### src/rtl/memory_arbiter_if.sv
// memory_arbiter_if: request, response and memory-bus signals of the memory arbiter
//   slave  : arbiter side (takes fetch/data requests and bus responses, drives results and bus commands)
//   master : environment side (requesters plus external memory)
interface memory_arbiter_if;
  logic        fetch_enable;
  logic [31:0] fetch_address;
  logic [31:0] fetch_data;
  logic        fetch_valid;
  logic        data_read;
  logic        data_write;
  logic [31:0] data_address;
  logic [31:0] data_write_data;
  logic [3:0]  data_byte_enable;
  logic [31:0] data_read_data;
  logic        data_valid;
  logic        data_wait;
  logic [31:0] mem_address;
  logic        mem_read;
  logic        mem_write;
  logic [31:0] mem_write_data;
  logic [3:0]  mem_byte_enable;
  logic        mem_wait;
  logic        mem_read_valid;
  logic [31:0] mem_read_data;
  modport slave (
    input  fetch_enable, fetch_address, data_read, data_write, data_address, data_write_data,
           data_byte_enable, mem_wait, mem_read_valid, mem_read_data,
    output fetch_data, fetch_valid, data_read_data, data_valid, data_wait,
           mem_address, mem_read, mem_write, mem_write_data, mem_byte_enable
  );
  modport master (
    output fetch_enable, fetch_address, data_read, data_write, data_address, data_write_data,
           data_byte_enable, mem_wait, mem_read_valid, mem_read_data,
    input  fetch_data, fetch_valid, data_read_data, data_valid, data_wait,
           mem_address, mem_read, mem_write, mem_write_data, mem_byte_enable
  );
endinterface

### src/rtl/memory_arbiter.sv
// memory_arbiter: shares one external memory port between instruction fetch and data accesses
//   clock, reset_n : rising-edge clock, asynchronous active-low reset
//   bus.fetch_*    : fetch read request, registered instruction word and valid pulse
//   bus.data_*     : load/store request, registered load data, valid pulse, stall
//   bus.mem_*      : single-outstanding memory command and read response
module memory_arbiter #(
  parameter int STARVE_LIMIT = 4
) (
  input logic clock,
  input logic reset_n,
  memory_arbiter_if.slave bus
);
  typedef enum logic [2:0] {IDLE, FETCH_CMD, FETCH_RESP, DATA_READ_CMD, DATA_READ_RESP, DATA_WRITE_CMD} state_t;
  localparam int CW = $clog2(STARVE_LIMIT + 1);
  localparam logic [CW-1:0] LIMIT = CW'(STARVE_LIMIT);
  state_t state, state_next;
  logic [CW-1:0] count, count_next;
  logic [31:0] addr_q, wdata_q;
  logic [3:0] be_q;
  logic fetch_elig, data_elig, grant_data, grant_fetch, fetch_hit;
  // a requester whose result is being presented this cycle may not be re-granted yet
  assign fetch_elig = bus.fetch_enable && !bus.fetch_valid;
  assign data_elig = (bus.data_read || bus.data_write) && !bus.data_valid;
  // a fetch whose address moved on (flush) still drains the bus but its data is discarded
  assign fetch_hit = bus.fetch_enable && bus.fetch_address == addr_q;
  always_comb begin
    state_next = state;
    count_next = count;
    grant_data = 1'b0;
    grant_fetch = 1'b0;
    case (state)
      IDLE: begin
        grant_data = data_elig && (!bus.fetch_enable || count < LIMIT);
        grant_fetch = !grant_data && fetch_elig;
        if (grant_data) begin
          state_next = bus.data_write ? DATA_WRITE_CMD : DATA_READ_CMD;
          count_next = !bus.fetch_enable ? '0 : count == LIMIT ? count : count + 1'b1;
        end else if (grant_fetch) begin
          state_next = FETCH_CMD;
          count_next = '0;
        end
      end
      FETCH_CMD:      state_next = bus.mem_wait ? FETCH_CMD : FETCH_RESP;
      DATA_READ_CMD:  state_next = bus.mem_wait ? DATA_READ_CMD : DATA_READ_RESP;
      DATA_WRITE_CMD: state_next = bus.mem_wait ? DATA_WRITE_CMD : IDLE;
      FETCH_RESP:     state_next = bus.mem_read_valid ? IDLE : FETCH_RESP;
      DATA_READ_RESP: state_next = bus.mem_read_valid ? IDLE : DATA_READ_RESP;
      default:        state_next = IDLE;
    endcase
  end
  always_ff @(posedge clock or negedge reset_n) begin
    if (!reset_n) begin
      state <= IDLE;
      count <= '0;
      addr_q <= '0;
      wdata_q <= '0;
      be_q <= '0;
      bus.fetch_data <= '0;
      bus.fetch_valid <= 1'b0;
      bus.data_read_data <= '0;
      bus.data_valid <= 1'b0;
    end else begin
      state <= state_next;
      count <= count_next;
      bus.fetch_valid <= state == FETCH_RESP && bus.mem_read_valid && fetch_hit;
      bus.data_valid <= (state == DATA_READ_RESP && bus.mem_read_valid) || (state == DATA_WRITE_CMD && !bus.mem_wait);
      if (state == FETCH_RESP && bus.mem_read_valid && fetch_hit) bus.fetch_data <= bus.mem_read_data;
      if (state == DATA_READ_RESP && bus.mem_read_valid) bus.data_read_data <= bus.mem_read_data;
      if (grant_data || grant_fetch) begin
        addr_q <= grant_data ? bus.data_address : bus.fetch_address;
        wdata_q <= grant_data && bus.data_write ? bus.data_write_data : '0;
        be_q <= grant_data && bus.data_write ? bus.data_byte_enable : 4'hf;
      end
    end
  end
  // commands decode straight from the state register, so they are glitch-free and hold while mem_wait
  assign bus.mem_read = state == FETCH_CMD || state == DATA_READ_CMD;
  assign bus.mem_write = state == DATA_WRITE_CMD;
  assign bus.mem_address = addr_q;
  assign bus.mem_write_data = wdata_q;
  assign bus.mem_byte_enable = be_q;
  assign bus.data_wait = reset_n && (bus.data_read || bus.data_write) && !bus.data_valid;
endmodule

### src/flat_wrapper.sv
// flat-port wrapper written by rule: the top's interface ports become plain ports
module memory_arbiter_flat 
#(
  parameter int STARVE_LIMIT = 4
)
  (clock, reset_n, bus_fetch_enable, bus_fetch_address, bus_data_read, bus_data_write, bus_data_address, bus_data_write_data, bus_data_byte_enable, bus_mem_wait, bus_mem_read_valid, bus_mem_read_data, bus_fetch_data, bus_fetch_valid, bus_data_read_data, bus_data_valid, bus_data_wait, bus_mem_address, bus_mem_read, bus_mem_write, bus_mem_write_data, bus_mem_byte_enable);
  memory_arbiter_if bus_i ();
  input logic clock;
  input logic reset_n;
  input wire logic [$bits(bus_i.fetch_enable)-1:0] bus_fetch_enable;
  input wire logic [$bits(bus_i.fetch_address)-1:0] bus_fetch_address;
  input wire logic [$bits(bus_i.data_read)-1:0] bus_data_read;
  input wire logic [$bits(bus_i.data_write)-1:0] bus_data_write;
  input wire logic [$bits(bus_i.data_address)-1:0] bus_data_address;
  input wire logic [$bits(bus_i.data_write_data)-1:0] bus_data_write_data;
  input wire logic [$bits(bus_i.data_byte_enable)-1:0] bus_data_byte_enable;
  input wire logic [$bits(bus_i.mem_wait)-1:0] bus_mem_wait;
  input wire logic [$bits(bus_i.mem_read_valid)-1:0] bus_mem_read_valid;
  input wire logic [$bits(bus_i.mem_read_data)-1:0] bus_mem_read_data;
  output wire logic [$bits(bus_i.fetch_data)-1:0] bus_fetch_data;
  output wire logic [$bits(bus_i.fetch_valid)-1:0] bus_fetch_valid;
  output wire logic [$bits(bus_i.data_read_data)-1:0] bus_data_read_data;
  output wire logic [$bits(bus_i.data_valid)-1:0] bus_data_valid;
  output wire logic [$bits(bus_i.data_wait)-1:0] bus_data_wait;
  output wire logic [$bits(bus_i.mem_address)-1:0] bus_mem_address;
  output wire logic [$bits(bus_i.mem_read)-1:0] bus_mem_read;
  output wire logic [$bits(bus_i.mem_write)-1:0] bus_mem_write;
  output wire logic [$bits(bus_i.mem_write_data)-1:0] bus_mem_write_data;
  output wire logic [$bits(bus_i.mem_byte_enable)-1:0] bus_mem_byte_enable;
  assign bus_i.fetch_enable = bus_fetch_enable;
  assign bus_i.fetch_address = bus_fetch_address;
  assign bus_i.data_read = bus_data_read;
  assign bus_i.data_write = bus_data_write;
  assign bus_i.data_address = bus_data_address;
  assign bus_i.data_write_data = bus_data_write_data;
  assign bus_i.data_byte_enable = bus_data_byte_enable;
  assign bus_i.mem_wait = bus_mem_wait;
  assign bus_i.mem_read_valid = bus_mem_read_valid;
  assign bus_i.mem_read_data = bus_mem_read_data;
  assign bus_fetch_data = bus_i.fetch_data;
  assign bus_fetch_valid = bus_i.fetch_valid;
  assign bus_data_read_data = bus_i.data_read_data;
  assign bus_data_valid = bus_i.data_valid;
  assign bus_data_wait = bus_i.data_wait;
  assign bus_mem_address = bus_i.mem_address;
  assign bus_mem_read = bus_i.mem_read;
  assign bus_mem_write = bus_i.mem_write;
  assign bus_mem_write_data = bus_i.mem_write_data;
  assign bus_mem_byte_enable = bus_i.mem_byte_enable;
  memory_arbiter #(.STARVE_LIMIT(STARVE_LIMIT)) u_core (.clock(clock), .reset_n(reset_n), .bus(bus_i));
endmodule
### config.mk
export PLATFORM = asap7
export DESIGN_NAME = memory_arbiter_flat
export DESIGN_NICKNAME = d
export VERILOG_FILES = /design/src/rtl/memory_arbiter_if.sv /design/src/rtl/memory_arbiter.sv /design/src/flat_wrapper.sv
export SDC_FILE = /design/constraint.sdc
export NUM_CORES = 1
export LEC_CHECK = 0
export ABC_AREA = 1
export BUFFER_PORTS_ARGS = -buffer_cell BUFx2_ASAP7_75t_R
export CELL_PAD_IN_SITES_DETAIL_PLACEMENT = 1
export CELL_PAD_IN_SITES_GLOBAL_PLACEMENT = 1
export CORE_MARGIN = 1
export CORE_UTILIZATION = 46
export CORNER = BC
export DETAILED_ROUTE_END_ITERATION = 10
export PLACE_DENSITY = 0.86
export SETUP_SLACK_MARGIN = 20.0
export SLEW_MARGIN = 5
export SYNTH_ARGS = -nofsm -noshare
export SYNTH_HDL_FRONTEND = slang
export SYNTH_SLANG_ARGS = --single-unit
### constraint.sdc
# times in ps, capacitances in fF
create_clock -name clock -period 525 [get_ports clock]
set_input_delay 78.75 -clock clock [delete_from_list [all_inputs] [get_ports clock]]
set_output_delay 78.75 -clock clock [all_outputs]
set_load 5 [all_outputs]
==> results.sh, run 1 <==
export IMPL_start_util_pct=46.7
export IMPL_die_area_um2=339
export IMPL_cts_made_buffers=17
export IMPL_hold_violations=0
export IMPL_cts_clk_slew_worst_paths_ps=14
export IMPL_stdcell_count=1346
export IMPL_critical_path_arrival_ps=349
export IMPL_final_antenna_net_count=0
export IMPL_cts_num_sinks=140
export IMPL_r2r_cells=8
export IMPL_rsz0062_at_grt="no"
export IMPL_ys_seq_area_share_pct=42.9
export IMPL_place_area_um2=149
export IMPL_drt_vias_per_instance=6.36
export IMPL_cp_end_kind="flip-flop"
export IMPL_core_um2=265
export IMPL_htreeDepth=4
export IMPL_setup_slack_ps=220
export IMPL_outcome="completed"
export IMPL_r2r_start="u_core.state[1]"
export IMPL_fillers=1958
export IMPL_fp_dieW_um=18.4
export IMPL_numPortBuffers=275
export IMPL_m3WireLength_mm=1.34
export IMPL_dp_hpwl_mm=2.18
export IMPL_wl_m4_um=323
export IMPL_grt_pass1_wl_mm=4.44
export IMPL_hold_path_class="in2async"
export IMPL_fmax_mhz=3280
export IMPL_m2_length_um=981
export IMPL_avgSynthCellArea_um2=0.152
export IMPL_die_h_um=18.4
export IMPL_async_reset_ff_share_pct=100
export IMPL_r2r_slack_ps=220
export IMPL_fin_nets=1353
export IMPL_drive_above_1_share_pct=38.5
export IMPL_p_leak_uw=0.0746
export IMPL_cts_root_buf="BUFx4"
export IMPL_overflow=0
export IMPL_final_cell_area_um2=155
export IMPL_cts_setup_buffers=0
export IMPL_synth_area_leaders="DFFASRHQNx1 43%, NAND3x2 7.5%, OAI21x1 6.9%, INVx1 5.4%, NAND2x2 4.9%"
export IMPL_place_gp_congestion=0.535
export IMPL_wl_per_cell_um=2.08
export IMPL_antenna_cells=0
export IMPL_wirelength_mm=2.80
export IMPL_hold_buffers=0
export IMPL_syn_inst=815
export IMPL_fin_crit_ps=305
export IMPL_irDropWorstVdd_uv=5830
export IMPL_drt_first_pass_iters=4
export IMPL_mostFrequentLayoutCells="274 x BUFx2, 152 x INVx1, 140 x DFFASRHQNx1, 140 x TIEHIx1, 73 x OAI21x1"
export IMPL_clk_latency_ps=63
export IMPL_setup_viol=0
export IMPL_grt_pass1_vias=8399
export IMPL_num_io_pins=276
export IMPL_ys_flop_type="DFFASRHQNx1"
export IMPL_worst_path_max_fanout=29
export IMPL_crit_path_end="u_core.bus.mem_address[30]"
export IMPL_final_common_cell="BUFx2"
export IMPL_placed_cells=1315
export IMPL_multi_input_area_um2=58.2
export IMPL_synthesis_area_um2=124
export IMPL_synth_top_cell_by_area="DFFASRHQNx1"
export IMPL_drc=0
export IMPL_cp_required_ps=569
export IMPL_detail_route_iter0_violations=167
export IMPL_rows=60
export IMPL_start_kind="flip-flop"
export IMPL_p_per_area_nw_per_um2=14300
export IMPL_maxCapViolCount=0
export IMPL_syn_to_final_growth_pct=25.2
export IMPL_period_share_pct=58.1
export IMPL_grt_max_degree=76
export IMPL_netlist_cell_type_count=41
export IMPL_relSlewSlack_pct=33.5
export IMPL_ys_warn_count=1
export IMPL_track_usage_pct=10.2
export IMPL_clock_path_buffers=2
export IMPL_power_uw=2220
export IMPL_critPathKind="reg2reg"
export IMPL_synth_seq_cells=140
export IMPL_startpoint="u_core.state[1]"
export IMPL_timing_rr_end="u_core.bus.mem_address[30]"
export IMPL_synth_top_area_share_pct=42.9
export IMPL_post_cts_resized=0
export IMPL_vias=8565
export IMPL_finClkSkew_ps=5.10
export IMPL_dp_slack_ps=188
export IMPL_worst_pin_slew_ps=213
export IMPL_setup_tns_ps=0
export IMPL_cts_tree="built"
export IMPL_layout_area_seq_um2=53.1
export IMPL_drv_slew=0
-- cells by family (layout without fill, tap and decap cells) --
family | count (synthesis) | in the layout | share of synthesized area, %
simple gates | 265 | 265 | 27.5
buf+inv | 204 | 476 | 10.1
xor+xnor | 9 | 9 | 1.17
other cells | 1 | 140 | 0.0353
compound gates | 196 | 196 | 18.3
flops | 140 | 140 | 42.9
-- synthesized netlist by cell type (3+ instances only) --
cell,n
INVx1,152
DFFASRHQNx1,140
OAI21x1,73
NOR2x1,64
NAND2x1,61
NAND2x2,42
AO21x1,34
AO22x1,33
NAND3x2,32
AND2x2,31
AOI21x1,28
BUFx2,16
NOR2x2,16
BUFx3,12
AOI22x1,9
OA21x2,9
AND3x1,7
BUFx12f,6
INVx2,6
XNOR2x2,5
NAND3x1,4
XOR2x2,4
BUFx12,3
BUFx4f,3
OAI22x1,3
-- critical path, cell delays in order, from the launching register on --
cell	delay, ps
DFFASRHQNx1	59
AND3x1	35
NAND2x1	9
BUFx3	28
INVx1	71
BUFx6f	38
NAND2x1	9
OA21x2	14
OAI21x1	8
-- sequential cells by signal, indices dropped and copies added (netlist names) --
signal                      count
u_core.bus.fetch_valid          1
u_core.bus.data_valid           1
u_core.count                    3
u_core.state                    3
u_core.bus.mem_address         32
u_core.bus.fetch_data          32
u_core.bus.mem_write_data      32
u_core.bus.mem_byte_enable      4
u_core.bus.data_read_data      32
-- through the flow --
step                hold slack [ps]  util, %
global route                   12.2     58.4
floorplan                      37.2        -
global placement               38.6     56.3
detailed placement             39.2     56.3
finish                         16.9     58.4
CTS                            16.1     58.4
-- layer usage --
metal	GRT usage, %	part of all wire [%]
M7	0	0
M2	22.4	35
M4	4.36	12
M6	0	0
M5	3.71	5.7
M3	19.8	48
-- power by group --
part | total [uW] | switching [uW] | internal, uW | leakage [uW]
Sequential | 673 | 122 | 551 | 0.0153
Combinational | 1150 | 714 | 437 | 0.0549
Clock | 394 | 187 | 206 | 0.00436
-- how the worst min path moves through the flow --
stage | startpoint | to | slack (ps)
floorplan | u_core.bus.mem_byte_enable[0] | u_core.bus.mem_byte_enable[0] | 37
global placement | u_core.bus.mem_byte_enable[3] | u_core.bus.mem_byte_enable[3] | 39
detailed placement | u_core.bus.mem_byte_enable[2] | u_core.bus.mem_byte_enable[2] | 39
CTS | reset_n | u_core.bus.data_read_data[19] | 16
global route | reset_n | u_core.bus.data_read_data[19] | 12
finish | reset_n | u_core.bus.data_read_data[19] | 17
-- area by class of cell --
class	instances	share of cell area [%]
inverters	162	4.72
clock inverters	13	1.36
tie cells	140	3.95
multi-input cells	470	37.6
repair buffers	283	13.6
flip-flops and latches	140	34.3
well taps	120	2.26
clock buffers	18	2.29
(Power assumes the default switching activity.)
==> inputs of run 2 (changes only) <==
Settings changed: CORE_UTILIZATION 46 to 38, PLACE_DENSITY 0.86 to 0.76.
Clock period 525 ps to 240 ps, I/O delays scaled along.
==> run 2 against run 1 <==
Critical path type unchanged. Sequential power is 120% higher. Critical path depth increased by 2. Clock power up 120%. Cell area grew 11%. Worst setup slack worse by 190 ps. Routed wire length is 20% higher. Clock-buffer cell count rose by 2. Flip-flop and latch count did not move. Utilization down 4.8 points.
==> results.sh, run 2 (synthesis gave the netlist of run 1 again) <==
export IMPL_finClkSkew_ps=4.70
export IMPL_mostFrequentLayoutCells="479 x BUFx2, 152 x INVx1, 140 x DFFASRHQNx1, 140 x TIEHIx1, 73 x OAI21x1"
export IMPL_irDropWorstVdd_uv=6670
export IMPL_cts_tree="built"
export IMPL_relSlewSlack_pct=51.0
export IMPL_p_leak_uw=0.0866
export IMPL_fillers=2283
export IMPL_worst_pin_slew_ps=157
export IMPL_core_um2=320
export IMPL_cts_clk_slew_worst_paths_ps=13
export IMPL_start_kind="flip-flop"
export IMPL_wl_per_cell_um=2.11
export IMPL_maxCapViolCount=0
export IMPL_crit_slowest_cell="DFFASRHQNx1"
export IMPL_drt_vias_per_instance=6.16
export IMPL_drive_above_1_share_pct=48.2
export IMPL_setup_viol=0
export IMPL_setup_slack_ps=25.3
export IMPL_hold_violations=0
export IMPL_vias=9770
export IMPL_overflow=0
export IMPL_syn_to_final_growth_pct=39.0
export IMPL_wirelength_mm=3.35
export IMPL_p_per_area_nw_per_um2=29500
export IMPL_start_util_pct=38.6
export IMPL_period_share_pct=89.5
export IMPL_crit_family="simple AND/OR/NAND/NOR gates"
export IMPL_cp_required_ps=287
export IMPL_num_io_pins=276
export IMPL_clkPwrFrac_pct=17.4
export IMPL_m3WireLength_mm=1.64
export IMPL_crit_buf_inv=2
export IMPL_drv_slew=0
export IMPL_cp_cell_sequence="NOR2x1 > NOR2x2 > NAND2x1 > INVx2 > NAND2x2 > NOR2x2 > NAND3x2 > BUFx6f > OAI21x1 > NAND2x2"
export IMPL_power_frac_seq_pct=29.0
export IMPL_antenna_cells=0
export IMPL_m2_length_mm=1.21
export IMPL_critical_path_arrival_ps=262
export IMPL_wl_m4_um=344
export IMPL_detail_route_iter0_violations=213
export IMPL_cts_made_buffers=17
export IMPL_power_switching_uw=2310
export IMPL_cp_slowest_stage_delay_ps=52
export IMPL_final_antenna_net_count=0
export IMPL_worst_path_max_fanout=25
export IMPL_cts_num_sinks=140
export IMPL_track_usage_pct=10.2
export IMPL_grt_max_degree=53
export IMPL_switching_share_pct=45.7
export IMPL_rsz0062_at_grt="no"
export IMPL_cp_end_kind="flip-flop"
export IMPL_clk_latency_ps=64
export IMPL_htreeDepth=4
export IMPL_p_comb_share_pct=53.5
export IMPL_fp_dieW_um=20.0
export IMPL_final_common_cell="BUFx2"
export IMPL_die_area_um2=402
export IMPL_grt_pass1_wl_mm=5.22
export IMPL_drc=0
export IMPL_cts_root_buf="BUFx4"
export IMPL_grt_pass1_vias=9636
export IMPL_internal_power_uw=2760
export IMPL_rows=66
export IMPL_drt_first_pass_iters=3
export IMPL_fin_nets=1579
export IMPL_place_gp_congestion=0.551
export IMPL_setup_tns_ps=0
export IMPL_dp_hpwl_mm=2.30
export IMPL_clock_path_buffers=2
export IMPL_fmax_mhz=4660
export IMPL_fin_crit_ps=215
export IMPL_die_h_um=20.0
export IMPL_outcome="completed"
export IMPL_critPathKind="reg2reg"
export IMPL_dp_slack_ps=34.1
export IMPL_hold_path_class="in2reg"
export IMPL_numPortBuffers=275
run 2: cell count changes in the layout (fill, tap and decap cells not counted), moves of 2 or more:
| cell | previous run | this run |
|---|---|---|
| BUFx6f | 5 | 9 |
| INVx3 | 4 | 7 |
| BUFx12 | 0 | 2 |
| BUFx3 | 4 | 20 |
| BUFx2 | 274 | 479 |
| CKINVDCx5p33 | 3 | 1 |
run 2: layout make-up:
| cell class | instances | area, um^2 | area share (%) |
|---|---|---|---|
| clock buffer | 20 | 3.91 | 2.27 |
| clock inverter | 12 | 1.25 | 0.729 |
| inverter | 162 | 7.32 | 4.26 |
| multi-input combinational | 470 | 58.2 | 33.9 |
| sequential | 140 | 53.1 | 30.9 |
| tap | 132 | 3.85 | 2.24 |
| tie | 140 | 6.12 | 3.56 |
| timing repair buffer | 509 | 38.2 | 22.2 |
run 2: routing by layer:
layer | GRT usage, % | part of all wire [%]
M2 | 22.6 | 36
M3 | 20.3 | 49
M4 | 4.05 | 10
M5 | 3.33 | 4.6
M6 | 0 | 0
M7 | 0 | 0
run 2: final timing paths:
path	start	slack, ps	cells past startpoint	to
worst max-delay path	u_core.bus.mem_address[13]	25	10	u_core.bus.fetch_data[8]
worst min-delay path	bus_mem_read_data[21]	3	3	u_core.bus.data_read_data[21]
worst max register to register	u_core.bus.mem_address[13]	25	10	u_core.bus.fetch_data[8]
worst min register to register	u_core.bus.mem_byte_enable[3]	40	1	u_core.bus.mem_byte_enable[3]
max in group asynchronous	reset_n	167	4	u_core.bus.mem_write_data[4]
min in group asynchronous	reset_n	12	4	u_core.bus.fetch_data[28]
run 2: power groups by stage:
stage | clock network, uW | registers, uW | logic [uW]
2_1_floorplan | 0 | 1450 | 2000
3_3_place_gp | 0 | 1480 | 2550
3_5_place_dp | 0 | 1480 | 2560
4_1_cts | 897 | 1470 | 2690
5_1_grt | 923 | 1490 | 2830
6_report | 884 | 1470 | 2710
run 2: worst reg2reg max path, stage delays in order (launching register included):
cell         delay (ps)
DFFASRHQNx1          52
NOR2x1               17
NOR2x2               10
NAND2x1              14
INVx2                10
NAND2x2              10
NOR2x2               10
NAND3x2              12
BUFx6f               23
OAI21x1              30
NAND2x2              11
run 2: what timing repair did:
| action | CTS | global route |
|---|---|---|
| hold buffers | 193 | 12 |
| hold endpoints to repair | 142 | 12 |
| endpoints found under the setup margin | 0 | 18 |
| setup buffers | 0 | 1 |
| resized for setup | 0 | 4 |
run 2: metrics by stage:
stage                     cell area (um^2)  util [%]  hold WS [ps]  std cells  total power, uW
after global placement                 152      47.3          38.6       1347             4020
after global routing                   172      53.7        0.0545       1585             5250
after detailed placement               152      47.3          38.7       1347             4050
after floorplan                        130         -          19.1        954             3450
final                                  172      53.7          2.70       1585             5070
after CTS                              171      53.3       0.00705       1572             5050
==> inputs of run 3 (changes only) <==
Settings changed: SETUP_SLACK_MARGIN 20.0 to 40.0.
==> run 3 against run 2 <==
Sequential share of layout area shrank 0.67 points. Maximum frequency grew 1.3%. Sequential power is essentially flat. Power grew 2.6%. Critical path type unchanged. Combinational power grew 6%. Worst hold slack gained 0.49 ps. Final cell count grew 0.95%.
==> results.sh, run 3 (synthesis gave the netlist of run 1 again) <==
export IMPL_outcome="completed"
export IMPL_final_antenna_net_count=0
export IMPL_fmax_mhz=4720
export IMPL_grt_pass1_wl_mm=5.07
export IMPL_finClkSkew_ps=4.90
export IMPL_power_uw=5200
export IMPL_dp_hpwl_mm=2.29
export IMPL_place_gp_congestion=0.541
export IMPL_drv_slew=0
export IMPL_die_area_um2=402
export IMPL_worst_pin_slew_ps=208
export IMPL_htreeDepth=4
export IMPL_m3WireLength_mm=1.69
export IMPL_layout_area_seq_um2=53.1
export IMPL_dp_slack_ps=31.9
export IMPL_overflow=0
export IMPL_wl_per_cell_um=2.10
export IMPL_setup_tns_ps=0
export IMPL_cp_end_kind="flip-flop"
export IMPL_clock_path_buffers=2
export IMPL_relSlewSlack_pct=35.1
export IMPL_m2_length_mm=1.20
export IMPL_worst_path_max_fanout=17
export IMPL_period_share_pct=88.3
export IMPL_rows=66
export IMPL_vias=9788
export IMPL_clk_latency_ps=64
export IMPL_grt_max_degree=54
export IMPL_setup_slack_ps=28.0
export IMPL_track_usage_pct=9.87
export IMPL_grt_pass1_vias=9550
export IMPL_rsz0062_at_grt="yes"
export IMPL_multi_input_area_um2=58.9
export IMPL_final_common_cell="BUFx2"
export IMPL_critPathKind="reg2reg"
export IMPL_antenna_cells=0
export IMPL_fin_crit_ps=212
export IMPL_start_util_pct=38.6
export IMPL_hold_violations=0
export IMPL_cp_required_ps=296
export IMPL_wl_m4_um=320
export IMPL_core_um2=320
export IMPL_fp_dieW_um=20.0
export IMPL_cts_root_buf="BUFx4"
export IMPL_num_io_pins=276
export IMPL_die_h_um=20.0
export IMPL_syn_to_final_growth_pct=42.1
export IMPL_detail_route_iter0_violations=175
export IMPL_drt_first_pass_iters=4
export IMPL_wirelength_mm=3.35
export IMPL_setup_viol=0
export IMPL_maxCapViolCount=0
export IMPL_fin_nets=1594
export IMPL_hold_path_class="in2reg"
export IMPL_hold_ws_ps=3.19
export IMPL_p_per_area_nw_per_um2=29600
export IMPL_cts_clk_slew_worst_paths_ps=12
export IMPL_numPortBuffers=275
export IMPL_cts_tree="built"
export IMPL_start_kind="flip-flop"
export IMPL_place_area_um2=151
export IMPL_mostFrequentLayoutCells="463 x BUFx2, 149 x INVx1, 140 x DFFASRHQNx1, 140 x TIEHIx1, 73 x OAI21x1"
export IMPL_fillers=2325
export IMPL_drive_above_1_share_pct=49.3
export IMPL_final_cell_area_um2=176
export IMPL_drt_vias_per_instance=6.12
export IMPL_irDropWorstVdd_uv=8040
export IMPL_cts_made_buffers=17
export IMPL_cts_num_sinks=140
export IMPL_critical_path_arrival_ps=268
export IMPL_drc=0
export IMPL_p_leak_uw=0.0925
run 3: timing repair:
item	CTS	global route
endpoints found under the hold margin	133	17
pin swaps	5	62
setup buffers	8	15
gates resized for setup	29	42
endpoints found under the setup margin	93	111
gates cloned	1	6
hold buffers	182	11
run 3: path summary, 6_finish.rpt:
path,end,slack [ps],from,cells past startpoint
worst max-delay path,u_core.bus.fetch_data[28],28,u_core.state[0],7
worst min-delay path,u_core.bus.mem_address[5],3,bus_fetch_address[5],4
worst max register to register,u_core.bus.fetch_data[28],28,u_core.state[0],7
worst min register to register,u_core.bus.mem_byte_enable[0],39,u_core.bus.mem_byte_enable[0],1
max in group asynchronous,u_core.bus.mem_write_data[7],162,reset_n,3
min in group asynchronous,u_core.bus.data_read_data[30],7,reset_n,3
run 3: report_power, final:
part           switching, uW  total [uW]  internal (uW)
Clock                    373         889            516
Sequential               243        1450           1210
Combinational           1700        2860           1170
Total                   2310        5200           2890
run 3: worst max-delay path, cell delays in order, from the launching register on:
cell and delay [ps]:
DFFASRHQNx1 47, BUFx3 19, AND3x1 19, NAND3x2 21
NOR3x2 21, BUFx12f 21, NAND3x2 29, NAND2x2 7
run 3: layer usage:
| layer | share of wire (%) | track usage, % | vias to the layer above |
|---|---|---|---|
| M6 | 0 | 0 | 0 |
| M2 | 36 | 21.3 | 5391 |
| M7 | 0 | 0 | - |
| M4 | 9.5 | 3.72 | 155 |
| M5 | 4.3 | 3.19 | 0 |
| M3 | 50 | 20.1 | 582 |
| M1 | - | - | 3660 |
run 3: area by class of cell:
type	instances	share of cell area [%]
sequential	140	30.2
inverter	162	4.19
tap	132	2.19
timing repair buffer	523	23.6
clock inverter	8	0.390
multi-input combinational	471	33.5
clock buffer	24	2.50
tie	140	3.48
run 3: per-stage QoR:
step	utilization, %	std cells
CTS	53.6	1568
global placement	47.2	1345
finish	54.9	1600
floorplan	-	954
global route	54.9	1600
detailed placement	47.2	1345
